### src/rtl/decode_issue_unit_pkg.sv
// Shared opcode constants, decoded-instruction record and helpers for the
// decode/issue stage.
package decode_issue_unit_pkg;

  localparam logic [5:0] OP_LINK_A  = 6'd37;
  localparam logic [5:0] OP_LINK_B  = 6'd38;
  localparam logic [5:0] OP_LINK_C  = 6'd40;
  localparam logic [5:0] OP_GEN_LO  = 6'd8;
  localparam logic [5:0] OP_GEN_HI  = 6'd29;
  localparam logic [5:0] OP_FLT_LO  = 6'd54;
  localparam logic [5:0] OP_FLT_HI  = 6'd63;
  localparam logic [5:0] OP_RT_TOP  = 6'd60;
  localparam logic [4:0] LINK_REG   = 5'd31;

  typedef struct packed {
    logic [5:0]  opcode;
    logic [4:0]  rs;
    logic [4:0]  rt;
    logic [4:0]  rd;
    logic [4:0]  shift5;
    logic [15:0] const16;
    logic [25:0] addr26;
    logic [4:0]  dest;
    logic        is_general;
    logic        is_float;
  } decoded_inst_t;

  function automatic logic is_link(input logic [5:0] op);
    return (op == OP_LINK_A) || (op == OP_LINK_B) || (op == OP_LINK_C);
  endfunction

endpackage

### src/rtl/decode_issue_unit_field_decode.sv
// Pure combinational field extraction and destination/register-file
// classification of one 32-bit instruction word.
module inst_field_decode
  import decode_issue_unit_pkg::*;
(
  input  logic [31:0]   inst,
  output decoded_inst_t dec
);

  logic [5:0] op;
  logic       rt_dest;

  assign op = inst[31:26];

  always_comb begin
    dec            = '0;
    dec.opcode     = op;
    dec.rs         = inst[25:21];
    dec.rt         = inst[20:16];
    dec.rd         = inst[15:11];
    dec.shift5     = inst[10:6];
    dec.const16    = inst[15:0];
    dec.addr26     = inst[25:0];

    rt_dest = (op inside {6'd9, 6'd11, 6'd14, 6'd15, 6'd21, 6'd23, 6'd25,
                          6'd28, 6'd42, 6'd48, 6'd52, 6'd53, 6'd54, 6'd55})
              || (op >= OP_RT_TOP);

    // Link ops always write the link register regardless of encoded fields.
    if (is_link(op))
      dec.dest = LINK_REG;
    else if (rt_dest)
      dec.dest = dec.rt;
    else
      dec.dest = dec.rd;

    dec.is_general = (op == 6'd6) || (op >= OP_GEN_LO && op <= OP_GEN_HI)
                     || is_link(op) || (op == 6'd42) || (op == 6'd53);
    dec.is_float   = (op == 6'd48) || (op == 6'd49) || (op == 6'd52)
                     || (op >= OP_FLT_LO && op <= OP_FLT_HI);
  end

endmodule

### src/rtl/decode_issue_unit.sv
// Instruction queue feeding a combinational decoder, with general/float
// pending-write scoreboards gating issue.
module decode_issue_unit
  import decode_issue_unit_pkg::*;
#(
  parameter int QUEUE_DEPTH = 4,
  parameter int NUM_WB      = 2
) (
  input  logic                   clk,
  input  logic                   reset,
  input  logic                   in_valid,
  output logic                   in_ready,
  input  logic [31:0]            in_inst,
  output logic                   out_valid,
  input  logic                   out_ready,
  output logic [5:0]             out_inst_num,
  output logic [15:0]            out_const16,
  output logic [4:0]             out_shift5,
  output logic [25:0]            out_addr26,
  output logic [2:0][4:0]        out_in_reg_num,
  output logic [4:0]             out_reg_num,
  output logic                   out_general_reg,
  output logic                   out_float_reg,
  input  logic [NUM_WB-1:0]      wb_valid,
  input  logic [NUM_WB-1:0]      wb_float,
  input  logic [NUM_WB-1:0][4:0] wb_reg,
  input  logic                   flush
);

  localparam int PTR_W = $clog2(QUEUE_DEPTH);
  localparam logic [PTR_W:0] PTR_ONE = {{PTR_W{1'b0}}, 1'b1};

  logic [31:0]    queue [QUEUE_DEPTH];
  logic [PTR_W:0] wr_ptr, rd_ptr;
  logic [31:0]    gen_sb, flt_sb, gen_sb_next, flt_sb_next;
  decoded_inst_t  head;
  logic           full, empty, hazard, push, pop;

  assign empty = (wr_ptr == rd_ptr);
  assign full  = (wr_ptr[PTR_W] != rd_ptr[PTR_W]) &&
                 (wr_ptr[PTR_W-1:0] == rd_ptr[PTR_W-1:0]);

  assign in_ready  = !full;
  assign push      = in_valid && in_ready && !flush;
  assign out_valid = !empty && !hazard && !flush;
  assign pop       = out_valid && out_ready;

  inst_field_decode u_decode (
    .inst (queue[rd_ptr[PTR_W-1:0]]),
    .dec  (head)
  );

  assign hazard = gen_sb[head.rs] || flt_sb[head.rs] ||
                  gen_sb[head.rt] || flt_sb[head.rt] ||
                  (head.is_general && gen_sb[head.dest]) ||
                  (head.is_float && flt_sb[head.dest]);

  // Flush drops everything queued by catching the read pointer up to the write pointer.
  always_ff @(posedge clk or posedge reset) begin
    if (reset) begin
      wr_ptr <= '0;
      rd_ptr <= '0;
      for (int i = 0; i < QUEUE_DEPTH; i++)
        queue[i] <= '0;
    end else if (flush) begin
      rd_ptr <= wr_ptr;
    end else begin
      if (push) begin
        queue[wr_ptr[PTR_W-1:0]] <= in_inst;
        wr_ptr <= wr_ptr + PTR_ONE;
      end
      if (pop)
        rd_ptr <= rd_ptr + PTR_ONE;
    end
  end

  // Clears are applied first so an issue to the same register overrides them.
  always_comb begin
    gen_sb_next = gen_sb;
    flt_sb_next = flt_sb;
    for (int i = 0; i < NUM_WB; i++) begin
      if (wb_valid[i]) begin
        if (wb_float[i])
          flt_sb_next[wb_reg[i]] = 1'b0;
        else
          gen_sb_next[wb_reg[i]] = 1'b0;
      end
    end
    if (pop) begin
      if (head.is_general && head.dest != 5'd0)
        gen_sb_next[head.dest] = 1'b1;
      if (head.is_float)
        flt_sb_next[head.dest] = 1'b1;
    end
  end

  always_ff @(posedge clk or posedge reset) begin
    if (reset) begin
      gen_sb <= '0;
      flt_sb <= '0;
    end else begin
      gen_sb <= gen_sb_next;
      flt_sb <= flt_sb_next;
    end
  end

  assign out_inst_num      = head.opcode;
  assign out_const16       = head.const16;
  assign out_shift5        = head.shift5;
  assign out_addr26        = head.addr26;
  assign out_in_reg_num[0] = head.rs;
  assign out_in_reg_num[1] = head.rt;
  assign out_in_reg_num[2] = head.rd;
  assign out_reg_num       = head.dest;
  assign out_general_reg   = head.is_general;
  assign out_float_reg     = head.is_float;

endmodule
### config.mk
export PLATFORM = ihp-sg13g2
export DESIGN_NAME = decode_issue_unit
export DESIGN_NICKNAME = d
export VERILOG_FILES = /design/src/rtl/decode_issue_unit_pkg.sv /design/src/rtl/decode_issue_unit_field_decode.sv /design/src/rtl/decode_issue_unit.sv
export SDC_FILE = /design/constraint.sdc
export NUM_CORES = 1
export LEC_CHECK = 0
export ABC_CLOCK_PERIOD_IN_PS = 12150
export BUFFER_PORTS_ARGS = -buffer_cell sg13g2_buf_1
export CAP_MARGIN = 20
export CORE_UTILIZATION = 35
export CTS_CLUSTER_SIZE = 5
export DETAILED_ROUTE_END_ITERATION = 8
export GPL_TIMING_DRIVEN = 0
export PLACE_DENSITY = 0.54
export RECOVER_POWER = 25
export SYNTH_ARGS = -nofsm -noshare
export SYNTH_HDL_FRONTEND = slang
export SYNTH_SLANG_ARGS = --single-unit
### constraint.sdc
create_clock -name clk -period 12.15 [get_ports clk]
set_clock_uncertainty 0.1 [all_clocks]
set_input_delay 1.215 -clock clk [delete_from_list [all_inputs] [get_ports clk]]
set_output_delay 1.215 -clock clk [all_outputs]
set_load 0.05 [all_outputs]
Word level (Yosys, flattened, before mapping)
Index checks and enable logic that the tools add are counted.
{"block": "classes", "n_eq_ne": 22, "addsub": 2, "bitwise_logic": 11, "n_reduce_logical": 37, "muxes": 40, "n_lt_le_gt_ge": 15}
{"operator": "32-bit 2-to-1 mux", "n": 15}
{"operator": "32-bit AND", "n": 4}
{"operator": "128-bit bitwise mux", "n": 1}
{"operator": "32-bit binary-select mux with 2-bit select", "n": 1}
{"operator": "32-bit demux with 2-bit select", "n": 1}
{"operator": "32-bit NOT", "n": 2}
{"operator": "32-bit OR", "n": 2}
{"operator": "6-bit equality test (second input constant)", "n": 10}
{"operator": "1-bit binary-select mux with 5-bit select", "n": 6}
{"operator": "5-bit by 6-bit less-than comparator with 1-bit output (second input constant)", "n": 5}
{"operator": "6-bit by 4-bit equality test with 1-bit output (second input constant)", "n": 4}
{"operator": "6-bit by 5-bit equality test with 1-bit output (second input constant)", "n": 4}
{"operator": "1-bit demux with 5-bit select", "n": 3}
{"operator": "5-bit by 1-bit >= comparator with 1-bit output (second input constant)", "n": 3}
{"operator": "1-bit logical OR", "n": 15}
{"operator": "1-bit logical AND", "n": 14}
{"operator": "14-bit nonzero test", "n": 1}
{"operator": "6-bit >= comparator (second input constant)", "n": 2}
{"operator": "5-bit 2-to-1 mux", "n": 2}
{"operator": "1-bit 2-to-1 mux", "n": 9}
{"operator": "3-bit by 1-bit adder with 3-bit output (second input constant)", "n": 2}
{"operator": "6-bit by 3-bit equality test with 1-bit output (second input constant)", "n": 1}
{"operator": "3-bit >= comparator (second input constant)", "n": 2}
{"operator": "6-bit by 4-bit >= comparator with 1-bit output (second input constant)", "n": 1}
{"operator": "12 further kinds", "n": 17}
{"block": "totals", "register_bits": 198, "out_inout_bits": 77, "input_bits": 51, "wordCells": 135}

Depth between registers and ports, before layout
Gate-level depths: netlist of run 1.
{"block": "logic_depth", "word_depth": 20, "depth_mapped": 20, "depth_no_buf": 13}

By module
From an unflattened synthesis of run 1, not the netlist that was laid out.
{"block": "hier_totals", "cells_unflattened": 1020, "hier_area_um2": 19981.1}
{"mod": "decode_issue_unit", "n_inst": 1, "area_per_inst_um2": 18957.9, "seq_area_each_um2": 9699.8, "cells_per_inst": 904}
{"mod": "inst_field_decode", "n_inst": 1, "area_per_inst_um2": 1023.2, "seq_area_each_um2": 0.0, "cells_per_inst": 116}

Least setup slack after synthesis of run 1
No wires, ideal clock.
{"block": "synth_timing", "kind": "reg2out", "start": "register rd_ptr[1]", "end": "output out_valid", "path_stages_with_launch": 17, "arrival_ps": 2228, "slack_ps": 8607, "n_path_buf": 5, "t_required_ps": 10835, "path_cell_list": "dfrbpq_1 > buf_16 > mux4_1 > buf_4 > or2_1 > a22oi_1 > o21ai_1 > buf_4 > or4_1 > buf_4 > buf_8 > and3_1 > or4_1 > a22oi_1 > nand4_1 > a22oi_1 > and2_1"}
{"block": "synth_between", "elab_chain_cells": 17, "word_cells_on_any_way": 65, "classes_between": "order compare (4); eq/ne (20); mux (17); bitwise (1); reduce/logical (23)"}
{"item": "from (decl)", "line_no": "decode_issue_unit.sv:34", "source": "logic [PTR_W:0] wr_ptr, rd_ptr;"}
{"item": "from (signal assigned)", "line_no": "decode_issue_unit.sv:66", "source": "rd_ptr <= wr_ptr;"}
{"item": "from (signal assigned)", "line_no": "decode_issue_unit.sv:73", "source": "rd_ptr <= rd_ptr + PTR_ONE;"}
{"item": "2-bit NOT with 3-bit output (not written as such) *", "line_no": "decode_issue_unit.sv:49", "source": ".inst (queue[rd_ptr[PTR_W-1:0]]),"}
{"item": "32-bit binary-select mux with 2-bit select *", "line_no": "decode_issue_unit.sv:49"}
{"item": "32-bit 2-to-1 mux (not written as such) * (2 in a row)", "line_no": "decode_issue_unit.sv:49"}
{"item": "via out_inst_num[0]", "line_no": "decode_issue_unit.sv:16", "source": "output logic [5:0] out_inst_num,"}
{"item": "6-bit by 4-bit equality test with 1-bit output (tied with other cells)", "line_no": "decode_issue_unit_field_decode.sv:25", "source": "rt_dest = (op inside {6'd9, 6'd11, 6'd14, 6'd15, 6'd21, 6'd23, 6'd25,"}
{"item": "14-bit nonzero test", "line_no": "decode_issue_unit_field_decode.sv:25"}
{"item": "1-bit logical OR", "line_no": "decode_issue_unit_field_decode.sv:27", "source": "|| (op >= OP_RT_TOP);"}
{"item": "5-bit 2-to-1 mux", "line_no": "decode_issue_unit_field_decode.sv:32", "source": "else if (rt_dest)"}
{"item": "5-bit 2-to-1 mux", "line_no": "decode_issue_unit_field_decode.sv:30", "source": "if (is_link(op))"}
{"item": "1-bit binary-select mux with 5-bit select", "line_no": "decode_issue_unit.sv:55", "source": "(head.is_general && gen_sb[head.dest]) ||"}
{"item": "1-bit 2-to-1 mux (not written as such)", "line_no": "decode_issue_unit.sv:55"}
{"item": "1-bit logical AND", "line_no": "decode_issue_unit.sv:55"}
{"item": "1-bit logical OR", "line_no": "decode_issue_unit.sv:54", "source": "gen_sb[head.rt] || flt_sb[head.rt] ||"}
{"item": "1-bit logical OR *", "line_no": "decode_issue_unit.sv:55"}
{"item": "1-bit zero test *", "line_no": "decode_issue_unit.sv:45", "source": "assign out_valid = !empty && !hazard && !flush;"}
{"item": "1-bit logical AND * (2 in a row)", "line_no": "decode_issue_unit.sv:45"}
{"item": "to (decl)", "line_no": "decode_issue_unit.sv:14", "source": "output logic out_valid,"}
Mark *: on every way through the listed nets, which the timed path passes. The rest lies on a longest branch. The select of a mux whose other input is x is not followed.

Worst setup path after layout of run 1
{"block": "layout_timing", "start": "register rd_ptr[1]", "end": "output out_valid"}
{"block": "layout_between", "elab_chain_cells": 17, "word_cells_on_any_way": 65, "classes_between": "order compare (4); eq/ne (20); mux (17); bitwise (1); reduce/logical (23)"}
{"item": "2-bit NOT with 3-bit output (not written as such)", "line_no": "decode_issue_unit.sv:49"}
{"item": "32-bit binary-select mux with 2-bit select", "line_no": "decode_issue_unit.sv:49"}
{"item": "32-bit 2-to-1 mux (not written as such) (2 in a row)", "line_no": "decode_issue_unit.sv:49"}
{"item": "6-bit by 4-bit equality test with 1-bit output (tied with other cells)", "line_no": "decode_issue_unit_field_decode.sv:25"}
{"item": "14-bit nonzero test", "line_no": "decode_issue_unit_field_decode.sv:25"}
{"item": "1-bit logical OR", "line_no": "decode_issue_unit_field_decode.sv:27"}
{"item": "5-bit 2-to-1 mux", "line_no": "decode_issue_unit_field_decode.sv:32"}
{"item": "5-bit 2-to-1 mux", "line_no": "decode_issue_unit_field_decode.sv:30"}
{"item": "1-bit binary-select mux with 5-bit select", "line_no": "decode_issue_unit.sv:55"}
{"item": "1-bit 2-to-1 mux (not written as such)", "line_no": "decode_issue_unit.sv:55"}
{"item": "1-bit logical AND", "line_no": "decode_issue_unit.sv:55"}
{"item": "1-bit logical OR", "line_no": "decode_issue_unit.sv:54"}
{"item": "1-bit logical OR", "line_no": "decode_issue_unit.sv:55"}
{"item": "1-bit zero test", "line_no": "decode_issue_unit.sv:45"}
{"item": "1-bit logical AND * (2 in a row)", "line_no": "decode_issue_unit.sv:45"}
Mark *: on every way between the ends. The rest lies on a longest branch, timed or not. The select of a mux whose other input is x is not followed.

==> flow_summary.yaml, run 1 <==
layout:
  stdcell_area_um2: 23800
  num_antenna_cells: 0
  finish.utilization_pct: 40.5
  nNetsFinal: 1427
  area_growth_pct: 14.4
  drive_gt1_share_pct: 6.74
routing:
  route.detailed.drc: 0
  wl_metal4_um: 1530
  viasPerCell: 6.87
  vias: 9476
  wl_metal2_um: 26400
  drt_iter0_drc: 598
  routedWlPerCell_um: 38.4
  drt_wl_total_um: 53000
  firstDrtPassIters: 5
  metal3WireLength_um: 25100
  antenna_left: 0
logic_synthesis:
  yosys_warnings: 1
  synth_top_flop_cell: "dfrbpq_1"
  synth_cells: 1123
  synth_seq_area_share_pct: 46.6
  synthesis.nets: 1174
  synth_most_common_cell: "dfrbpq_1"
  synth_top_cells_by_area: "dfrbpq_1, mux2_1, mux4_1"
  synth.top_cell.area_share_pct: 46.6
  netlist_area_um2: 20800
  ys_ff_latch: 198
  synth_common_cells: "dfrbpq_1, mux2_1, nand2_1, buf_1, o21ai_1"
  syn_area_per_cell_um2: 18.6
  yosysUniqueCellTypes: 34
  yosysTopAreaCell: "dfrbpq_1"
floorplanning:
  die_y_um: 279
  rows: 64
  fp.coreArea_um2: 58900
  die_area_um2: 77800
  io_pins: 128
  start_util_pct: 35.4
  die_x_um: 279
  taps: 0
sta:
  drv_fanout: 1
  holdWs_ns: 0.198
  fin_crit_ns: 5.39
  finalSetupViolCount: 0
  max_freq_mhz: 186
  setup_tns_ns: 0
  finalHoldViolCount: 0
  period_share_pct: 44.4
  tightest_slew_ns: 0.793
  relSlewSlack_pct: 68.4
  rsz0062_at_grt: "no"
  drv_slew: 0
hold_path:
  hold_depth: 2
  hold_path_class: "register to register"
  hold_end: "flt_sb[24]"
  min_from: "flt_sb[24]"
setup_path:
  critPathSlowestCell: "buf_1"
  worstPathRequired_ns: 10.84
  critPathLaunchType: "register"
  r2r_slack_ns: 7.47
  rr_startpoint: "rd_ptr[1]"
  worstPathArrival_ns: 4.07
  cp_top_family: "buffers and inverters"
  cp_slowest_stage_delay_ns: 0.36
  critPathMaxFanout: 8
  worstPathCellList: "buf_16, buf_1, buf_4, buf_1, buf_2, buf_1, nand2_1, nand3_1, nand2b_1, inv_1, buf_1, nor2b_1, nand3_1, a21oi_1, a22oi_1, nand4_1, a22oi_1, and2_1, buf_1"
  path_buf_inv: 9
  cp-startpoint: "rd_ptr[1]"
  crit_top_cell: "buf_1"
  path_class: "register to output port"
  cp_num_cells: 19
  end_kind: "output port"
  reg2reg_to: "rd_ptr[2]"
  rr_worst_depth: 23
global_route:
  grt_pass1_wl_um: 77500
  antenna_found_initial: 0
  track_usage_pct: 8.90
  grt_pass1_vias: 9996
  overflow: 0
  grt_max_degree: 17
place:
  globalplace.congestion: 0.530
  hpwl_um: 41700
  portBuffers: 116
  place_area_um2: 22300
clock_network:
  clock_latency_ns: 0.38
  cts_max_level: 5
  clock-sinks: 198
  post-cts-setup-buffers: 0
  cts.reportedPaths.clkPinSlew_ns: 0.03
  cts_tree: "built"
  clockBufferDepth: 3
  cts_buffers: 49
  root_buffer: "buf_8"
  post_cts_resized: 0
  holdBufCountCts: 0
run_status:
  status: "finished with violations"
  violations: "max-fanout violations"
flow_run:
  drv_cap: 0
-- how the worst max path moves through the flow --
stage                           end  slack, ns
after floorplan           flt_sb[0]       7.27
after global placement    queue[90]       5.72
after detailed placement  out_valid       7.16
after CTS                 out_valid       6.72
after global routing      out_valid       6.38
final                     out_valid       6.76
-- per-layer routing --
metal | track usage (%) | part of all wire [%]
Metal2 | 20.6 | 50
Metal3 | 15.3 | 47
Metal4 | 0.188 | 2.9
Metal5 | 0.0179 | 0.098
-- logic make-up (layout without fill, tap and decap cells) --
| group | after synthesis | after routing | share of synthesized area, % |
|---|---|---|---|
| xor+xnor | 8 | 8 | 0.557 |
| compound gates | 217 | 217 | 10.3 |
| buf+inv | 206 | 463 | 8.45 |
| mux | 183 | 183 | 20.8 |
| flops | 198 | 198 | 46.6 |
| simple gates | 311 | 311 | 13.3 |
-- cell usage in the layout (no fill, tap or decap) --
| cell type | count |
|---|---|
| buf_4 | 23 |
| xor2_1 | 3 |
| buf_16 | 17 |
| nand2b_2 | 1 |
| or3_1 | 2 |
| and4_1 | 2 |
| nor2_2 | 1 |
| nor2b_1 | 14 |
| or4_1 | 20 |
| nand3_1 | 28 |
| a21oi_1 | 63 |
| nand2_1 | 105 |
| inv_1 | 70 |
| mux4_1 | 51 |
| or2_1 | 6 |
| nor3_1 | 16 |
| nand4_1 | 5 |
| buf_8 | 43 |
| dfrbpq_1 | 198 |
| inv_2 | 1 |
| nand3b_1 | 6 |
| mux2_1 | 132 |
| a221oi_1 | 3 |
| xnor2_1 | 5 |
| and2_1 | 5 |
| and3_1 | 25 |
| buf_2 | 7 |
| o21ai_1 | 72 |
| a22oi_1 | 71 |
| nor4_1 | 2 |
| nand2b_1 | 12 |
| nor2_1 | 61 |
| buf_1 | 302 |
| a21o_1 | 8 |
-- sequential cells by signal (all words and copies together) (netlist names) --
name,count
queue,128
flt_sb,32
gen_sb,32
rd_ptr,3
wr_ptr,3
-- per-stage QoR --
step / worst slack (ns) / std cells
global placement: 5.72 / 1239
finish: 6.76 / 1380
floorplan: 7.27 / 1123
CTS: 6.72 / 1379
global route: 6.38 / 1380
detailed placement: 7.16 / 1324
-- worst register-to-register path: stages (launching register included) --
cell and delay, ns:
dfrbpq_1 0.25, buf_16 0.11, buf_1 0.36, buf_4 0.24
buf_1 0.31, buf_2 0.22, buf_1 0.32, nand2_1 0.11
nand3_1 0.07, nand2b_1 0.15, inv_1 0.17, buf_1 0.28
nor2b_1 0.10, nand3_1 0.07, a21oi_1 0.14, a22oi_1 0.12
nand4_1 0.22, a221oi_1 0.21, buf_4 0.15, buf_1 0.24
buf_8 0.15, buf_1 0.20, nand4_1 0.17, nand4_1 0.08
-- cell type report --
| class | count | area (um2) |
|---|---|---|
| flip-flops and latches | 198 | 9700 |
| plain buffers | 141 | 1400 |
| inverters | 65 | 356 |
| repair buffers | 202 | 1470 |
| multi-input cells | 719 | 9380 |
| clock buffers | 49 | 1500 |
| fillers | 3575 | 35000 |
| clock inverters | 6 | 32.7 |
Power of run 1 is not shown: default switching activity piles up to over one toggle a cycle in this logic, so the estimate is an artifact.
==> inputs of run 2 (changes only) <==
--- a/config.mk
+++ b/config.mk
@@ -5,14 +5,15 @@
 export SDC_FILE = /design/constraint.sdc
 export NUM_CORES = 1
 export LEC_CHECK = 0
-export ABC_CLOCK_PERIOD_IN_PS = 12150
+export ABC_AREA = 1
+export ABC_CLOCK_PERIOD_IN_PS = 4480
 export BUFFER_PORTS_ARGS = -buffer_cell sg13g2_buf_1
 export CAP_MARGIN = 20
 export CORE_UTILIZATION = 35
 export CTS_CLUSTER_SIZE = 5
 export DETAILED_ROUTE_END_ITERATION = 8
 export GPL_TIMING_DRIVEN = 0
-export PLACE_DENSITY = 0.54
+export PLACE_DENSITY = 0.55
 export RECOVER_POWER = 25
 export SYNTH_ARGS = -nofsm -noshare
 export SYNTH_HDL_FRONTEND = slang
==> constraint.sdc (replaced) <==
create_clock -name clk -period 4.48 [get_ports clk]
set_clock_uncertainty 0.1 [all_clocks]
set_input_delay 0.448 -clock clk [delete_from_list [all_inputs] [get_ports clk]]
set_output_delay 0.448 -clock clk [all_outputs]
set_load 0.05 [all_outputs]
==> run 2 against run 1 <==
  * The flow still finishes with violations (max-fanout violations)
  * Utilization rose by 0.29 points
  * Cell area rose by 7.1%
  * Clock-buffer cell count did not move
  * Global-route usage up 2.4 points
  * Non-clock buffer count increased by 52
  * Hold slack lost 0.0095 ns
  * Flip-flop and latch count did not move
  * First-iteration DRC count increased by 94%
  * Synthesized area increased by 6.1%
  * Register-to-register slack got worse by 7.1 ns
  * Die area increased by 5.4%
  * Synthesized cell count is 48% higher
==> flow_summary.yaml, run 2 <==
logic_synthesis:
  yosys_warnings: 1
  netlist_area_um2: 22100
  yosysUniqueCellTypes: 32
  ys_ff_latch: 198
  synth_common_cells: "nand2_1, nand3_1, o21ai_1, dfrbpq_1, nor2_1"
  synth.top_cell.area_share_pct: 43.9
  syn_area_per_cell_um2: 13.3
  yosysTopAreaCell: "dfrbpq_1"
  synth_cells: 1664
  synth_top_cells_by_area: "dfrbpq_1, nand3_1, nand2_1"
  synth_top_flop_cell: "dfrbpq_1"
  synth_most_common_cell: "nand2_1"
  synthesis.nets: 1715
  synth_seq_area_share_pct: 43.9
routing:
  wl_metal2_um: 33800
  drt_wl_total_um: 71400
  viasPerCell: 6.76
  firstDrtPassIters: 5
  antenna_left: 0
  route.detailed.drc: 0
  routedWlPerCell_um: 36.1
  drt_iter0_drc: 1163
  wl_metal4_um: 5680
  vias: 13300
  metal3WireLength_um: 31500
floorplanning:
  start_util_pct: 35.3
  fp.coreArea_um2: 62600
  die_x_um: 286
  die_area_um2: 82000
  taps: 0
  rows: 66
  die_y_um: 286
  io_pins: 128
global_route:
  grt_max_degree: 17
  antenna_found_initial: 0
  overflow: 0
  grt_pass1_vias: 13100
  grt_pass1_wl_um: 102000
  track_usage_pct: 11.3
sta:
  drv_fanout: 1
  period_share_pct: 92.0
  finalSetupViolCount: 0
  rsz0062_at_grt: "no"
  setup_tns_ns: 0
  fin_crit_ns: 4.12
  drv_slew: 0
  finalHoldViolCount: 0
  tightest_slew_ns: 0.751
  relSlewSlack_pct: 70.1
  max_freq_mhz: 243
layout:
  final_cell_mix: "buf_1, nand2_1, nand3_1"
  seq_area_um2: 9700
  fill_cells: 4080
  final_common_cell: "buf_1"
  drive_gt1_share_pct: 7.95
  num_antenna_cells: 0
  largest_reg_flops: 128
  top_register: "queue"
  area_growth_pct: 15.5
  nNetsFinal: 2023
  multiInputGateArea_um2: 10300
  top_regs: "queue: 128 flops, flt_sb: 32 flops, gen_sb: 32 flops"
  stdcell_area_um2: 25500
clock_network:
  clock-sinks: 198
  holdBufCountCts: 0
  clock_latency_ns: 0.39
  cts.reportedPaths.clkPinSlew_ns: 0.03
  cts_tree: "built"
  cts_max_level: 5
  cts_buffers: 49
  clockBufferDepth: 3
  root_buffer: "buf_8"
setup_path:
  reg2reg_to: "gen_sb[23]"
  critPathMaxFanout: 8
  r2r_slack_ns: 0.38
  path_class: "register to output port"
  critPathLaunchType: "register"
  worstPathRequired_ns: 3.93
  rr_worst_depth: 34
  end_kind: "output port"
  cp_slowest_stage_delay_ns: 0.19
  worstPathArrival_ns: 3.57
  critPathSlowestCell: "dfrbpq_1"
  rr_startpoint: "rd_ptr[1]"
place:
  globalplace.congestion: 0.538
  hpwl_um: 56600
  portBuffers: 120
  place_area_um2: 23900
hold_path:
  min_from: "queue[109]"
  hold_depth: 2
  hold_path_class: "register to register"
  hold_end: "queue[109]"
run_status:
  status: "finished with violations"
  violations: "max-fanout violations"
flow_run:
  drv_cap: 0
==> run 2: changes by cell type in the layout (fill, tap and decap cells not counted), moves of 24 or more <==
| cell | delta |
|---|---|
| buf_1 | +49 |
| nor2_1 | +76 |
| nand2_1 | +213 |
| mux4_1 | -51 |
| inv_1 | +60 |
| nor2_2 | +33 |
| mux2_1 | -132 |
| and3_1 | -24 |
| a22oi_1 | -44 |
| nand3_1 | +234 |
| o21ai_1 | +172 |
| a21oi_1 | -26 |
==> run 2: worst max-delay path: cells and delay by family (launching register included) <==
kind                   cells  cell delay [ns]
and+or+nand+nor           19             1.68
buffers and inverters      9             1.18
DFF                        1             0.19
AOI/OAI and AO/OA          1             0.10
==> run 2: metal layers <==
metal / vias to the layer above / share of wire, % / global-route usage, %
Metal5: - / 0.59 / 0.0635
Metal4: 42 / 8.0 / 0.743
Metal3: 721 / 44 / 18.0
Metal2: 6354 / 47 / 27.2
Metal1: 6231 / - / -
==> run 2: what timing repair did <==
action	in CTS	in global routing
resized for setup	9	4
pin swaps	0	3
endpoints found under the hold margin	0	0
setup endpoints to repair	34	34
setup buffers	0	6
==> run 2: final cells by class <==
| class | instances | share of cell area [%] |
|---|---|---|
| Sequential cell | 198 | 38.0 |
| Timing Repair Buffer | 257 | 7.40 |
| Inverter | 128 | 2.83 |
| Clock inverter | 6 | 0.128 |
| Multi-Input combinational cell | 1200 | 40.3 |
| Clock buffer | 49 | 5.89 |
| Buffer | 138 | 5.46 |
==> run 2: worst max path at each step <==
| stage | slack (ns) | depth (start not counted) | end | start |
|---|---|---|---|---|
| floorplan | 0.37 | 1 | flt_sb[0] | reset |
| detailed placement | -0.19 | 34 | gen_sb[28] | rd_ptr[1] |
| CTS | 0.08 | 30 | out_valid | rd_ptr[1] |
| finish | 0.36 | 29 | out_valid | rd_ptr[1] |
| global route | 0.007 | 30 | out_valid | rd_ptr[1] |
| global placement | -1.32 | 2 | queue[122] | reset |
==> run 2: cell families after synthesis <==
kind of cell,share of synthesized area [%]
and+or+nand+nor,33.1
AOI/OAI and AO/OA,13.1
DFF,43.9
buffers and inverters,9.57
xor gates and xnor gates,0.394
==> run 2: stage by stage <==
stage | cells | hold WS, ns | utilization [%] | setup slack (ns)
finish | 1976 | 0.189 | 40.8 | 0.359
detailed placement | 1915 | 0.179 | 38.2 | -0.186
global placement | 1784 | 0.175 | 36.7 | -1.32
global route | 1976 | 0.150 | 40.8 | 0.00715
floorplan | 1664 | 0.166 | - | 0.367
CTS | 1970 | 0.164 | 40.7 | 0.0848
Power of run 2 is left out for the same reason.
==> inputs of run 3 (changes only) <==
--- a/config.mk
+++ b/config.mk
@@ -5,7 +5,6 @@
 export SDC_FILE = /design/constraint.sdc
 export NUM_CORES = 1
 export LEC_CHECK = 0
-export ABC_AREA = 1
 export ABC_CLOCK_PERIOD_IN_PS = 4480
 export BUFFER_PORTS_ARGS = -buffer_cell sg13g2_buf_1
 export CAP_MARGIN = 20
@@ -13,7 +12,7 @@
 export CTS_CLUSTER_SIZE = 5
 export DETAILED_ROUTE_END_ITERATION = 8
 export GPL_TIMING_DRIVEN = 0
-export PLACE_DENSITY = 0.55
+export PLACE_DENSITY = 0.56
 export RECOVER_POWER = 25
 export SYNTH_ARGS = -nofsm -noshare
 export SYNTH_HDL_FRONTEND = slang
==> run 3 against run 2 <==
  * Critical path type unchanged
  * The flow still finishes with violations (max-fanout violations)
  * Non-clock buffer count shrank 52
  * Register-to-register slack got worse by 0.05 ns
  * Flip-flop and latch count did not move
  * Routed wire length shrank 25%
  * Die area fell by 5.1%
==> flow_summary.yaml, run 3 (synthesized netlist as in run 1, its figures left out) <==
floorplanning:
  die_y_um: 279
  die_area_um2: 77800
  start_util_pct: 35.4
  die_x_um: 279
  rows: 64
  io_pins: 128
  fp.coreArea_um2: 58900
  taps: 0
place:
  dp_cells: 1325
  globalplace.congestion: 0.519
  hpwl_um: 41900
  portBuffers: 116
layout:
  num_antenna_cells: 0
  nNetsFinal: 1427
  layoutNonFillerInstCount: 1380
  final_cell_mix: "buf_1, dfrbpq_1, mux2_1"
  largest_reg_flops: 128
  drive_gt1_share_pct: 7.32
  fill_cells: 3629
  final_common_cell: "buf_1"
  area_growth_pct: 14.5
  top_regs: "queue: 128 flops, flt_sb: 32 flops, gen_sb: 32 flops"
  top_register: "queue"
routing:
  route.detailed.drc: 0
  vias: 9505
  viasPerCell: 6.89
  firstDrtPassIters: 5
  antenna_left: 0
  drt_wl_total_um: 53500
  routedWlPerCell_um: 38.8
  drt_iter0_drc: 603
global_route:
  overflow: 0
  track_usage_pct: 9.04
  grt_pass1_wl_um: 78400
  antenna_found_initial: 0
  grt_pass1_vias: 10000
  grt_max_degree: 17
clock_network:
  cts_tree: "built"
  clock_latency_ns: 0.38
  cts.reportedPaths.clkPinSlew_ns: 0.03
  clockBufferDepth: 3
  cts_buffers: 49
  cts_max_level: 5
  root_buffer: "buf_8"
  holdBufCountCts: 0
  clock-sinks: 198
sta:
  period_share_pct: 94.3
  fin_crit_ns: 4.23
  finalHoldViolCount: 0
  tightest_slew_ns: 0.725
  max_freq_mhz: 237
  rsz0062_at_grt: "no"
  finalSetupViolCount: 0
  drv_slew: 0
  drv_fanout: 1
  relSlewSlack_pct: 71.1
run_status:
  status: "finished with violations"
  violations: "max-fanout violations"
setup_path:
  end_kind: "output port"
  r2r_slack_ns: 0.33
  critPathMaxFanout: 8
  worstPathArrival_ns: 3.68
  path_class: "register to output port"
  worstPathRequired_ns: 3.93
  critPathLaunchType: "register"
flow_run:
  drv_cap: 0
hold_path:
  hold_path_class: "register to register"
run 3: changes by cell type in the layout (fill, tap and decap cells not counted), sizes merged, moves of 28 or more:
cell,delta
nand3,-234
inv,-63
nor2b,-28
nand2,-231
mux4,+51
buf,-52
a22oi,+44
nor2,-109
mux2,+132
o21ai,-172
run 3: per-stage QoR:
step                      worst slack, ns  cell area, um2  hold slack, ns  TNS (ns)  util (%)
after floorplan                     0.367           20800           0.164         0         -
after global placement              -1.14           21700           0.188   -210.18      36.8
after detailed placement           -0.176           22300           0.187     -1.02      37.9
after CTS                          0.0667           23800           0.154         0      40.5
after global routing              0.00830           23900           0.153         0      40.5
final                               0.253           23900           0.195         0      40.5
run 3: worst max-delay path: stages, from the launching register on:
cell and delay [ns]:
dfrbpq_1 0.25, buf_16 0.12, buf_4 0.16, mux4_1 0.28, buf_8 0.09, buf_1 0.13, or2_1 0.16, or3_1 0.16
o21ai_1 0.05, buf_4 0.13, buf_1 0.16, or4_1 0.13, buf_4 0.12, buf_8 0.09, buf_1 0.17, a21oi_1 0.11
or4_1 0.24, a22oi_1 0.11, nand4_1 0.21, a22oi_1 0.12, and2_1 0.15, buf_2 0.17
run 3: area by class of cell:
type	count	area, um2	area share, %
flip-flops and latches	198	9700	40.7
multi-input cells	719	9380	39.3
clock buffers	49	1500	6.30
repair buffers	202	1490	6.23
plain buffers	141	1400	5.89
inverters	65	356	1.49
clock inverters	6	32.7	0.137
run 3: path summary, 6_finish.rpt:
path                                 start  cells after the start         end
worst max-delay path             rd_ptr[1]                     21   out_valid
worst min-delay path            flt_sb[21]                      2  flt_sb[21]
worst max register to register   rd_ptr[1]                     25   rd_ptr[2]
worst min register to register  flt_sb[21]                      2  flt_sb[21]
max in group asynchronous            reset                      6  flt_sb[26]
min in group asynchronous            reset                      4   queue[94]
run 3: timing repair:
action / 4_1_cts / 5_1_grt
cloned: 0 / 0
setup buffers: 0 / 0
gates resized for setup: 2 / 7
setup endpoints to repair: 11 / 8
run 3: layer usage:
layer,global-route usage (%),vias up,wire length (um)
Metal5,0,-,35
Metal4,0.304,5,2300
Metal3,14.4,294,23700
Metal2,22.3,4533,27500
Metal1,-,4673,-
Power of run 3 is left out for the same reason.
